`src/rtl/afifo_frame_reader_pkg.sv`:
```
// Shared types and widths for the frame reader slice.
// Latency: n/a (declarations only).
// Backpressure: n/a. State GAP exists only with AFIFO_FRAME_READER_IFG_EN.
package afifo_frame_reader_pkg;

  localparam int DATA_W      = 8;
  localparam int FIFO_CNT_W  = 12;
  localparam int FRAME_CNT_W = 16;
  localparam int OBUF_DEPTH  = 3;

  typedef enum logic [1:0] {
    ST_IDLE      = 2'd0,
    ST_READ      = 2'd1,
    ST_WAIT_LAST = 2'd2
`ifdef AFIFO_FRAME_READER_IFG_EN
    ,
    ST_GAP       = 2'd3
`endif
  } state_t;

  // One output-buffer slot: byte plus end-of-frame marker.
  typedef struct packed {
    logic              last;
    logic [DATA_W-1:0] data;
  } obuf_ent_t;

endpackage

```
`src/rtl/afifo_frame_reader_if.sv`:
```
// AXI4-Stream byte channel carrying frames out of the reader.
// Latency: n/a (wires only).
// Backpressure: standard tvalid/tready; master holds tdata/tlast while stalled.
interface afifo_frame_reader_if;
  import afifo_frame_reader_pkg::*;

  logic [DATA_W-1:0] tdata;
  logic              tvalid;
  logic              tready;
  logic              tlast;

  modport master (output tdata, output tvalid, output tlast, input tready);
  modport slave  (input tdata, input tvalid, input tlast, output tready);
endinterface

```
`src/rtl/afifo_frame_reader_obuf.sv`:
```
// 3-entry register FIFO of {last, data}; head entry is always slot 0.
// Latency: a push is visible at the head the cycle after it is written.
// Backpressure: caller must never push when full or pop when empty.
module frame_reader_obuf
  import afifo_frame_reader_pkg::*;
(
  input  logic       clk,
  input  logic       rst,
  input  logic       push,
  input  obuf_ent_t  din,
  input  logic       pop,
  output obuf_ent_t  head,
  output logic [1:0] occ
);

  obuf_ent_t  ent     [OBUF_DEPTH];
  obuf_ent_t  ent_nxt [OBUF_DEPTH];
  logic [1:0] wr_idx;
  logic [1:0] occ_nxt;

  // Next contents: shift toward the head on pop, then land a push in the first free slot.
  always_comb begin
    ent_nxt = ent;
    wr_idx  = occ;
    occ_nxt = occ;
    if (pop) begin
      for (int i = 0; i < OBUF_DEPTH - 1; i++) ent_nxt[i] = ent[i + 1];
      ent_nxt[OBUF_DEPTH - 1] = '0;
      wr_idx = occ - 2'd1;
    end
    if (push) begin
      for (int i = 0; i < OBUF_DEPTH; i++) begin
        if (wr_idx == 2'(i)) ent_nxt[i] = din;
      end
    end
    case ({push, pop})
      2'b10:   occ_nxt = occ + 2'd1;
      2'b01:   occ_nxt = occ - 2'd1;
      default: occ_nxt = occ;
    endcase
  end

  // Register the buffer; entries clear so the head reads zero out of reset.
  always_ff @(posedge clk or posedge rst) begin
    if (rst) begin
      for (int i = 0; i < OBUF_DEPTH; i++) ent[i] <= '0;
      occ <= '0;
    end else begin
      for (int i = 0; i < OBUF_DEPTH; i++) ent[i] <= ent_nxt[i];
      occ <= occ_nxt;
    end
  end

  assign head = ent[0];

endmodule

```
`src/rtl/afifo_frame_reader.sv`:
```
// Drains the async byte FIFO in fixed FRAME_LEN frames onto AXI-Stream with tlast; optional IFG idle gap via AFIFO_FRAME_READER_IFG_EN.
// Latency: first rd_en the cycle after a qualifying count is seen; first tvalid 2 cycles after first rd_en.
// Backpressure: reads throttled so buffered+in-flight bytes never exceed 3; no combinational path from tready to rd_en.
module afifo_frame_reader
  import afifo_frame_reader_pkg::*;
#(
  parameter int FRAME_LEN = 64,
  parameter int IFG       = 12
) (
  input  logic                   clk,
  input  logic                   rst,
  input  logic [DATA_W-1:0]      fifo_dout,
  input  logic                   fifo_empty,
  input  logic [FIFO_CNT_W-1:0]  fifo_rd_data_count,
  output logic                   fifo_rd_en,
  afifo_frame_reader_if.master   m_axis,
  output logic [FRAME_CNT_W-1:0] frame_cnt,
  output logic                   busy
);

  localparam logic [11:0] LEN    = 12'(FRAME_LEN);
  localparam logic [11:0] LEN_M1 = 12'(FRAME_LEN - 1);
  // An illegal parameterisation leaves the reader inert rather than misframing.
  localparam bit PARAMS_OK = (FRAME_LEN >= 1) && (FRAME_LEN <= 2048) && (IFG >= 1) && (IFG <= 255);

  state_t     state;
  logic [10:0] issued;
  logic [10:0] rcvd;
  logic        inflight;
  logic [1:0]  occ;
  obuf_ent_t   head;
  obuf_ent_t   din;
  logic        pop;
  logic        last_hs;
`ifdef AFIFO_FRAME_READER_IFG_EN
  logic [7:0]  gap_cnt;
`endif

  // Read only when the buffer can absorb every byte already requested plus this one.
  assign fifo_rd_en = PARAMS_OK && (state == ST_READ) && !fifo_empty &&
                      ({1'b0, issued} < LEN) &&
                      (({1'b0, occ} + {2'b00, inflight}) <= 3'd2);

  assign m_axis.tvalid = (occ != 2'd0);
  assign m_axis.tdata  = head.data;
  assign m_axis.tlast  = head.last;
  assign pop           = m_axis.tvalid && m_axis.tready;
  assign last_hs       = pop && m_axis.tlast;

  assign din.data = fifo_dout;
  assign din.last = ({1'b0, rcvd} == LEN_M1);

  // Track the one-cycle read latency and count returned bytes to tag the frame's last byte.
  always_ff @(posedge clk or posedge rst) begin
    if (rst) begin
      inflight <= 1'b0;
      rcvd     <= '0;
    end else begin
      inflight <= fifo_rd_en;
      if (inflight) rcvd <= din.last ? 11'd0 : rcvd + 11'd1;
    end
  end

  frame_reader_obuf u_obuf (
    .clk  (clk),
    .rst  (rst),
    .push (inflight),
    .din  (din),
    .pop  (pop),
    .head (head),
    .occ  (occ)
  );

  // Frame sequencing: qualify, issue FRAME_LEN reads, wait for tlast to drain, optional gap.
  always_ff @(posedge clk or posedge rst) begin
    if (rst) begin
      state     <= ST_IDLE;
      issued    <= '0;
      frame_cnt <= '0;
      busy      <= 1'b0;
`ifdef AFIFO_FRAME_READER_IFG_EN
      gap_cnt   <= '0;
`endif
    end else begin
      case (state)
        ST_IDLE: begin
          if (fifo_rd_data_count >= LEN) begin
            state  <= ST_READ;
            issued <= '0;
            busy   <= 1'b1;
          end
        end
        ST_READ: begin
          if (fifo_rd_en) begin
            issued <= issued + 11'd1;
            if ({1'b0, issued} == LEN_M1) state <= ST_WAIT_LAST;
          end
        end
        ST_WAIT_LAST: begin
          if (last_hs) begin
            frame_cnt <= frame_cnt + 16'd1;
`ifdef AFIFO_FRAME_READER_IFG_EN
            state   <= ST_GAP;
            gap_cnt <= 8'(IFG);
`else
            state   <= ST_IDLE;
            busy    <= 1'b0;
`endif
          end
        end
`ifdef AFIFO_FRAME_READER_IFG_EN
        ST_GAP: begin
          if (gap_cnt <= 8'd1) begin
            gap_cnt <= '0;
            state   <= ST_IDLE;
            busy    <= 1'b0;
          end else begin
            gap_cnt <= gap_cnt - 8'd1;
          end
        end
`endif
        default: begin
          state <= ST_IDLE;
          busy  <= 1'b0;
        end
      endcase
    end
  end

endmodule

```
`src/flat_wrapper.sv`:
```
// flat-port wrapper written by rule: the top's interface ports become plain ports
module afifo_frame_reader_flat import afifo_frame_reader_pkg::*;
#(
  parameter int FRAME_LEN = 64,
  parameter int IFG       = 12
)
  (clk, rst, fifo_dout, fifo_empty, fifo_rd_data_count, fifo_rd_en, frame_cnt, busy, m_axis_tdata, m_axis_tvalid, m_axis_tlast, m_axis_tready);
  afifo_frame_reader_if m_axis_i ();
  input  logic clk;
  input  logic rst;
  input  logic [DATA_W-1:0] fifo_dout;
  input  logic fifo_empty;
  input  logic [FIFO_CNT_W-1:0] fifo_rd_data_count;
  output logic fifo_rd_en;
  output logic [FRAME_CNT_W-1:0] frame_cnt;
  output logic busy;
  output wire logic [$bits(m_axis_i.tdata)-1:0] m_axis_tdata;
  output wire logic [$bits(m_axis_i.tvalid)-1:0] m_axis_tvalid;
  output wire logic [$bits(m_axis_i.tlast)-1:0] m_axis_tlast;
  input wire logic [$bits(m_axis_i.tready)-1:0] m_axis_tready;
  assign m_axis_tdata = m_axis_i.tdata;
  assign m_axis_tvalid = m_axis_i.tvalid;
  assign m_axis_tlast = m_axis_i.tlast;
  assign m_axis_i.tready = m_axis_tready;
  afifo_frame_reader #(.FRAME_LEN(FRAME_LEN), .IFG(IFG)) u_core (.clk(clk), .rst(rst), .fifo_dout(fifo_dout), .fifo_empty(fifo_empty), .fifo_rd_data_count(fifo_rd_data_count), .fifo_rd_en(fifo_rd_en), .m_axis(m_axis_i), .frame_cnt(frame_cnt), .busy(busy));
endmodule
```
`config.mk`:
```
export PLATFORM = asap7
export DESIGN_NAME = afifo_frame_reader_flat
export DESIGN_NICKNAME = d
export VERILOG_FILES = /design/src/rtl/afifo_frame_reader_pkg.sv /design/src/rtl/afifo_frame_reader_if.sv /design/src/rtl/afifo_frame_reader_obuf.sv /design/src/rtl/afifo_frame_reader.sv /design/src/flat_wrapper.sv
export SDC_FILE = /design/constraint.sdc
export NUM_CORES = 1
export LEC_CHECK = 0
export BUFFER_PORTS_ARGS = -buffer_cell BUFx2_ASAP7_75t_R
export CORE_UTILIZATION = 53
export CORNER = BC
export CTS_CLUSTER_DIAMETER = 30
export CTS_CLUSTER_SIZE = 28
export DETAILED_ROUTE_END_ITERATION = 12
export PLACE_DENSITY = 0.78
export SLEW_MARGIN = 10
export SYNTH_ARGS = -nofsm -noshare
export SYNTH_HDL_FRONTEND = slang
export SYNTH_SLANG_ARGS = --single-unit
```
`constraint.sdc`:
```
# times in ps, capacitances in fF
create_clock -name clk -period 210 [get_ports clk]
set_input_delay 10.5 -clock clk [delete_from_list [all_inputs] [get_ports clk]]
set_output_delay 10.5 -clock clk [all_outputs]
set_load 0.5 [all_outputs]
```
==> reports/qor.yml, run 1 <==
outcome:
  status: "complete, but fails checks"
  violations: "setup timing"
logic_synthesis:
  yosysTopAreaCell: "DFFASRHQNx1"
  syn_inst: 350
  synth_common_cells: "DFFASRHQNx1, INVx1, AO21x1, OR3x1"
  ys_async_sr_fraction_pct: 100
  synth_area_leaders: "DFFASRHQNx1, AO21x1, INVx1"
  ys_seq_area_share_pct: 50.7
  synth.most_common_cell: "DFFASRHQNx1"
  ys_seq_elements: 71
  ys.flop_type: "DFFASRHQNx1"
  syn_area_um2: 53.1
  syn_avg_cell_area_um2: 0.152
  ys_types: 30
  synth_top_area_share_pct: 50.7
  synth_warnings: 1
timing:
  fin_crit_sh_pct: 101
  worstMarginPinSlew_ps: 82.8
  rsz0062_at_grt: "true"
  hold_viol_final: 0
  finalWorstSetupSlack_ps: -2.46
  fmaxAchievable_mhz: 4710
  whs_ps: 2.10
  setup_violations: 4
  period_needed_ps: 212
  fin_skew_ps: 3.39
  maxSlewHeadroom_pct: 74.1
  drv_slew: 0
setup_path:
  crit_slowest_cell: "DFFASRHQNx1"
  crit_buf_inv: 1
  critPathMaxStageDelay_ps: 45
  worstSetupEndpointType: "flop"
  cp.required_ps: 242
  critPathKind: "reg2reg"
  start_kind: "flop"
  worstPathCellList: "BUFx6f > AND2x4 > OR5x1 > OR5x2 > OR4x1 > XNOR2x1"
  crit_family: "simple AND/OR/NAND/NOR gates"
  crit_arrival_ps: 244
  cp_max_fo: 6
cells_and_area:
  fin_nets: 538
  final_cells: 588
  layout-drive-gt1-share_pct: 37.8
  fillers: 463
  fin_area_um2: 66.5
  antenna_cells: 0
  areaGrowthSynthToFinish_pct: 25.3
run:
  maxCapViolCount: 0
drt:
  drc_errors: 0
  vias: 3723
  drtIter0Drc: 119
  first_pass_iters: 3
  wl_um: 938
  drt.antenna.violating_nets: 0
  avgViaCountPerCell: 6.33
  wl_per_cell_um: 1.60
floorplan:
  die-area_um2: 144
  die_y_um: 12.0
  die_width_um: 12.0
  io_pins: 52
  start_util_pct: 55.0
  coreArea_um2: 96.6
  rows: 36
cts:
  h-tree-depth: 3
  cts_max_path_buffers: 2
  cts_made_buffers: 9
  clk-insertion-delay-late_ps: 45
  cts.sinks: 71
  root_buffer: "BUFx2"
  cts_tree: "done"
  clk_pin_slew_ps: 24
power_and_ir_drop:
  worst_ir_drop_vdd_mv: 11.5
  p_leak_uw: 0.0333
  p_per_area_nw_per_um2: 33400
global_route:
  grt_first_pass_wirelength_mm: 1.54
  first_global_vias: 3393
  grtUsageTotal_pct: 7.93
  grt_max_degree: 27
  overflow: 0
hold_path:
  min_path_type: "in2reg"
placement:
  placed_area_um2: 62.8
  gp_congestion: 0.551
  io_buffers: 45
  dpl.hpwl_um: 665
  dp_cells: 546
registers in the layout, indices dropped and copies added (netlist names):
name                flops
u_core.u_obuf.ent      18
u_core.frame_cnt       16
u_core.issued          11
u_core.rcvd            11
u_core.u_obuf.head      9
u_core.state            2
u_core.u_obuf.occ       2
u_core.busy             1
u_core.inflight         1
worst paths after layout:
path	cells past startpoint	slack, ps	to	start
max reg2reg	6	-2	u_core.frame_cnt[15]$_DFFE_PP0P_	u_core.u_obuf.occ[1]$_DFFE_PP0P_
max in group asynchronous	5	137	u_core.state[0]$_DFFE_PP0P_	rst
min	4	2	u_core.u_obuf.head[3]$_DFF_PP0_	fifo_dout[3]
max	6	-2	u_core.frame_cnt[15]$_DFFE_PP0P_	u_core.u_obuf.occ[1]$_DFFE_PP0P_
min reg2reg	2	42	u_core.frame_cnt[15]$_DFFE_PP0P_	u_core.frame_cnt[15]$_DFFE_PP0P_
min in group asynchronous	4	4	u_core.frame_cnt[12]$_DFFE_PP0P_	rst
report_power, final:
group,internal [uW],switching (uW),total (uW)
Clock,153,164,317
Sequential,683,116,798
Combinational,618,491,1110
cells by family after synthesis:
group / synth area share [%]
compound gates: 16.4
flops: 50.7
simple gates: 18.2
other cells: 0.0823
buf+inv: 7.66
xor+xnor: 7.03
cells in the final DEF (no fill, tap or decap), types with 14 or more instances in the layout:
cell type	instances
AND2x2	20
AO21x1	25
BUFx2	76
BUFx3	35
DFFASRHQNx1	71
INVx1	48
NAND2x1	16
OAI21x1	14
OR3x1	21
TIEHIx1	71
what timing repair did:
item	in CTS	in global routing
hold endpoints to repair	48	5
pin swaps	4	2
endpoints found under the setup margin	6	7
hold buffers	19	3
setup buffers	1	5
gates resized for setup	1	1
gates cloned	0	1
tightest hold or removal path: cells and delay by family:
| kind | cells | cell delay, ps |
|---|---|---|
| buffers and inverters | 3 | 36 |
| AOI/OAI and AO/OA | 1 | 15 |
metal layers:
metal	up-vias	track usage, %	routed length [um]
M5	0	3.00	37
M7	-	0	0
M1	1418	-	-
M3	192	16.4	485
M4	37	2.01	71
M6	0	0	0
M2	2076	17.4	344
per-stage QoR:
stage	worst slack (ps)	total power [uW]	utilization [%]	TNS, ps
final	-2.46	2220	68.9	-4.31
after global routing	-6.56	2300	68.9	-21.5
after CTS	-3.93	2190	68.1	-9.95
after detailed placement	-8.81	1870	65.1	-25.1
after global placement	-5.61	1850	65.1	-12.5
after floorplan	-12.8	1670	-	-58.5
layout make-up:
| cell class | instances | area [um^2] | share of cell area (%) |
|---|---|---|---|
| Timing Repair Buffer | 106 | 8.53 | 12.8 |
| Tie cell | 71 | 3.11 | 4.67 |
| Sequential cell | 71 | 26.9 | 40.4 |
| Multi-Input combinational cell | 205 | 22.3 | 33.5 |
| Tap cell | 72 | 2.10 | 3.16 |
| Inverter | 50 | 2.22 | 3.33 |
| Clock buffer | 13 | 1.41 | 2.13 |
(Power assumes the default switching activity.)
==> run 2, diff against run 1 <==
==> constraint.sdc (replaced) <==
# times in ps, capacitances in fF
create_clock -name clk -period 210 [get_ports clk]
set_input_delay 31.5 -clock clk [delete_from_list [all_inputs] [get_ports clk]]
set_output_delay 31.5 -clock clk [all_outputs]
set_load 0.5 [all_outputs]
==> run 2 against run 1 <==
Routed wire length decreased by 4.7%; fmax grew 2.3%; clock-buffer cell count unchanged; final cell count is 2.2% lower; the run now ends clean; hold slack improved by 7.0 ps; largest power group unchanged; via count shrank 1.3%; critical path type unchanged; highest routed layer unchanged; critical endpoint unchanged; clock power rose by 14%.
==> reports/qor.yml, run 2 (synthesis gave the netlist of run 1 again) <==
drt:
  first_pass_iters: 4
  drc_errors: 0
  avgViaCountPerCell: 6.39
  drt.antenna.violating_nets: 0
  wl_um: 894
  vias: 3674
  drtIter0Drc: 90
  wl_per_cell_um: 1.55
global_route:
  grt_max_degree: 27
  grt_use_m2_pct: 16.7
  first_global_vias: 3333
  grtUsageTotal_pct: 7.61
  busiest_layer: "M2"
  use_m4_pct: 1.68
  grtUsagem3_pct: 15.5
  grt_first_pass_wirelength_mm: 1.48
  overflow: 0
power_and_ir_drop:
  p_leak_uw: 0.0328
  p_per_area_nw_per_um2: 34000
  worst_ir_drop_vdd_mv: 11.6
cells_and_area:
  multi_input_area_um2: 22.2
  regArea_um2: 26.9
  areaGrowthSynthToFinish_pct: 23.6
  antenna_cells: 0
  fillers: 476
  layout-drive-gt1-share_pct: 36.2
  final_util_pct: 68.0
  final_cell_mix: "DFFASRHQNx1, TIEHIx1, BUFx2"
  top_register: "u_core.u_obuf.ent"
  largest_reg_flops: 18
  fin_area_um2: 65.6
  reg_top3: "u_core.u_obuf.ent x18, u_core.frame_cnt x16"
  fin_nets: 522
cts:
  root_buffer: "BUFx2"
  cts.sinks: 71
  clk_pin_slew_ps: 27
  clk-insertion-delay-late_ps: 46
  cts_max_path_buffers: 2
  cts_made_buffers: 9
  h-tree-depth: 3
  cts_tree: "done"
placement:
  gp_congestion: 0.549
  dpl.hpwl_um: 635
  io_buffers: 45
  placed_area_um2: 62.3
run:
  maxCapViolCount: 0
timing:
  period_needed_ps: 208
  fin_crit_sh_pct: 98.9
  rsz0062_at_grt: "true"
  fin_skew_ps: 3.66
  setup_violations: 0
  hold_viol_final: 0
  worstMarginPinSlew_ps: 84.8
  drv_slew: 0
  fmaxAchievable_mhz: 4810
  maxSlewHeadroom_pct: 73.5
floorplan:
  io_pins: 52
  coreArea_um2: 96.6
  start_util_pct: 55.0
  die_width_um: 12.0
  die_y_um: 12.0
  die-area_um2: 144
  rows: 36
setup_path:
  cp_max_fo: 6
  critPathKind: "reg2reg"
  cp.required_ps: 244
  crit_arrival_ps: 242
  start_kind: "flop"
  worstSetupEndpointType: "flop"
hold_path:
  min_path_type: "in2reg"
outcome:
  status: "finished clean"
==> run 2: layer usage <==
metal / wire (um) / up-vias
M5: 42 / 0
M6: 0 / 0
M2: 327 / 2056
M1: - / 1386
M4: 71 / 40
M7: 0 / -
M3: 453 / 192
==> run 2: worst paths after layout <==
| kind | from | endpoint | slack (ps) | cells after the start |
|---|---|---|---|---|
| min in group asynchronous | rst | u_core.frame_cnt[15]$_DFFE_PP0P_ | 10 | 3 |
| worst min-delay path | fifo_dout[5] | u_core.u_obuf.head[5]$_DFF_PP0_ | 9 | 3 |
| worst min register to register | u_core.frame_cnt[15]$_DFFE_PP0P_ | u_core.frame_cnt[15]$_DFFE_PP0P_ | 42 | 2 |
| worst max register to register | u_core.u_obuf.occ[1]$_DFFE_PP0P_ | u_core.frame_cnt[15]$_DFFE_PP0P_ | 2 | 5 |
| max in group asynchronous | rst | u_core.rcvd[8]$_DFFE_PP0P_ | 138 | 4 |
| worst max-delay path | u_core.u_obuf.occ[1]$_DFFE_PP0P_ | u_core.frame_cnt[15]$_DFFE_PP0P_ | 2 | 5 |
==> run 2: what timing repair did <==
| item | 4_1_cts | 5_1_grt |
|---|---|---|
| hold buffers | 9 | 0 |
| endpoints found under the setup margin | 3 | 7 |
| pin swaps | 2 | 4 |
| setup buffers | 1 | 8 |
| hold endpoints to repair | 47 | 0 |
| gates resized for setup | 3 | 1 |
==> run 2: area by class of cell <==
class,instances,share of cell area [%]
flip-flops and latches,71,41.0
multi-input cells,204,33.9
repair buffers,91,11.2
tie cells,71,4.73
inverters,50,3.38
well taps,72,3.20
clock buffers,13,2.24
clock inverters,3,0.378
==> run 2: power by group <==
group	internal, uW	leakage [uW]	switching, uW
clock	173	0.00133	187
combinational	594	0.0234	477
sequential	683	0.00807	117
==> run 2: critical path, cell delays in order (launching register included) <==
cell and delay, ps:
DFFASRHQNx1 50, AND2x4 19, OR5x1 39, OR5x2 44, OR4x1 32, XNOR2x1 10
==> run 2: stage by stage <==
stage,instances,hold slack (ps),total power [uW],setup slack [ps],setup TNS (ps)
6_report,575,9.08,2230,2.22,0
5_1_grt,575,6.19,2310,-2.31,-6.45
4_1_cts,567,8.20,2180,0.500,0
3_5_place_dp,541,42.0,1820,-0.358,-0.358
3_3_place_gp,541,41.7,1800,1.20,0
2_1_floorplan,420,34.4,1670,-12.8,-58.5
==> run 3, diff against run 2 <==
--- a/config.mk
+++ b/config.mk
@@ -6,6 +6,7 @@
 export NUM_CORES = 1
 export LEC_CHECK = 0
 export BUFFER_PORTS_ARGS = -buffer_cell BUFx2_ASAP7_75t_R
+export CORE_ASPECT_RATIO = 0.75
 export CORE_UTILIZATION = 53
 export CORNER = BC
 export CTS_CLUSTER_DIAMETER = 30
==> run 3 against run 2 <==
Sequential share of layout area rose by 0.27 points; sequential power barely moved; fmax fell by 0.20%; non-clock buffer count fell by 4; utilization fell by 0.22 points; largest cell class unchanged; routed wire length rose by 2.6%; clock power rose by 12%; clock-buffer cell count rose by 2; setup slack got worse by 0.43 ps; critical path depth did not move; critical endpoint is now u_core.rcvd[10]$_DFFE_PP0P_; largest power group unchanged.
==> reports/qor.yml, run 3 (synthesis gave the netlist of run 1 again) <==
run:
  maxCapViolCount: 0
floorplan:
  coreArea_um2: 96.3
  die_y_um: 10.7
  io_pins: 52
  die_width_um: 13.6
  rows: 31
  die-area_um2: 145
  start_util_pct: 55.2
setup_path:
  start_kind: "flop"
  cp_max_fo: 4
  critPathKind: "reg2reg"
  critPathMaxStageDelay_ps: 52
  crit_arrival_ps: 242
  crit_buf_inv: 0
  cp_num_cells: 5
  r2r_end: "u_core.rcvd[10]$_DFFE_PP0P_"
  worstPathCellList: "OR4x1 > OR3x1 > OR4x1 > OR3x1 > XOR2x2"
  cp.required_ps: 243
  crit_family: "simple AND/OR/NAND/NOR gates"
  worst-r2r-setup-slack_ps: 2
  worstSetupEndpointType: "flop"
  r2r_cells: 5
  reg2reg_from: "u_core.inflight$_DFF_PP0_"
  crit_slowest_cell: "DFFASRHQNx1"
power_and_ir_drop:
  p_leak_uw: 0.0328
  p_per_area_nw_per_um2: 34400
  worst_ir_drop_vdd_mv: 7.95
  power_uw: 2240
cts:
  clk_pin_slew_ps: 17
  cts_max_path_buffers: 2
  cts_tree: "done"
  root_buffer: "BUFx4"
  cts_made_buffers: 9
  cts.sinks: 71
  h-tree-depth: 3
  clk-insertion-delay-late_ps: 47
placement:
  gp_congestion: 0.528
  dp_slack_ps: -0.141
  io_buffers: 45
  dpl.hpwl_um: 655
timing:
  worstMarginPinSlew_ps: 65.0
  rsz0062_at_grt: "true"
  fin_crit_sh_pct: 99.1
  maxSlewHeadroom_pct: 79.7
  period_needed_ps: 208
  finalWorstSetupSlack_ps: 1.80
  whs_ps: 8.67
  drv_slew: 0
  setup_violations: 0
  fin_skew_ps: 2.87
  fmaxAchievable_mhz: 4800
  hold_viol_final: 0
global_route:
  grtUsageTotal_pct: 8.20
  first_global_vias: 3319
  grt_first_pass_wirelength_mm: 1.51
  grt_max_degree: 37
  overflow: 0
outcome:
  status: "finished clean"
hold_path:
  min_path_type: "in2async"
drt:
  wl_per_cell_um: 1.63
  vias: 3609
  first_pass_iters: 4
  drt.antenna.violating_nets: 0
  avgViaCountPerCell: 6.43
  drtIter0Drc: 105
  wl_um: 917
  drc_errors: 0
cells_and_area:
  areaGrowthSynthToFinish_pct: 22.8
  reg_top3: "u_core.u_obuf.ent x18, u_core.frame_cnt x16"
  top_register: "u_core.u_obuf.ent"
  layout-drive-gt1-share_pct: 35.7
  largest_reg_flops: 18
  fin_nets: 518
  antenna_cells: 0
  final_cell_mix: "DFFASRHQNx1, TIEHIx1, BUFx2"
-- run 3: changes by cell type in the layout (fill, tap and decap cells not counted), sizes merged --
cell	previous run	this run
INV	53	51
BUF	104	102
-- run 3: power by group --
group	total [uW]	switching [uW]	internal, uW
registers	802	117	685
logic	1040	467	569
clock network	404	176	228
-- run 3: cell type report --
type                            instances  area, um^2
Multi-Input combinational cell        204        22.2
Inverter                               50        2.22
Sequential cell                        71        26.9
Timing Repair Buffer                   87        6.94
Tie cell                               71        3.11
Clock inverter                          1      0.0875
Clock buffer                           15        1.92
Tap cell                               62        1.81
Fill cell                             476        31.1
-- run 3: worst max-delay path by stage --
stage                                           from                               end  slack (ps)
floorplan           u_core.u_obuf.occ[0]$_DFFE_PP0P_  u_core.frame_cnt[15]$_DFFE_PP0P_         -13
global placement    u_core.u_obuf.occ[1]$_DFFE_PP0P_  u_core.frame_cnt[15]$_DFFE_PP0P_           1
detailed placement  u_core.u_obuf.occ[1]$_DFFE_PP0P_  u_core.frame_cnt[15]$_DFFE_PP0P_        -0.1
CTS                      u_core.state[1]$_DFFE_PP0P_                        fifo_rd_en         0.1
global route               u_core.inflight$_DFF_PP0_       u_core.rcvd[10]$_DFFE_PP0P_          -2
finish                     u_core.inflight$_DFF_PP0_       u_core.rcvd[10]$_DFFE_PP0P_           2
-- run 3: through the flow --
step / util [%] / instance area, um^2 / std cells / setup TNS (ps)
finish: 67.7 / 65.2 / 561 / 0
global route: 67.7 / 65.2 / 561 / -2.95
CTS: 67.3 / 64.8 / 557 / 0
detailed placement: 64.4 / 62.0 / 531 / -0.141
global placement: 64.4 / 62.0 / 531 / 0
floorplan: - / 56.2 / 420 / -58.5
-- run 3: tightest hold or removal path, stage by stage --
cell and delay [ps]:
BUFx2 10, BUFx2 13, INVx2 24
-- run 3: layer usage --
metal	routed length, um	vias up	global-route usage (%)
M7	0	-	0
M6	0	0	0
M5	34	0	2.68
M4	91	33	3.51
M3	466	191	16.4
M2	325	2006	17.7
M1	-	1379	-
-- run 3: repair_timing --
| action | in CTS | in global routing |
|---|---|---|
| pin swaps | 1 | 4 |
| hold buffers | 9 | 0 |
| setup buffers | 1 | 4 |
| resized for setup | 2 | 1 |
| endpoints found under the setup margin | 3 | 4 |
| hold endpoints to repair | 39 | 0 |
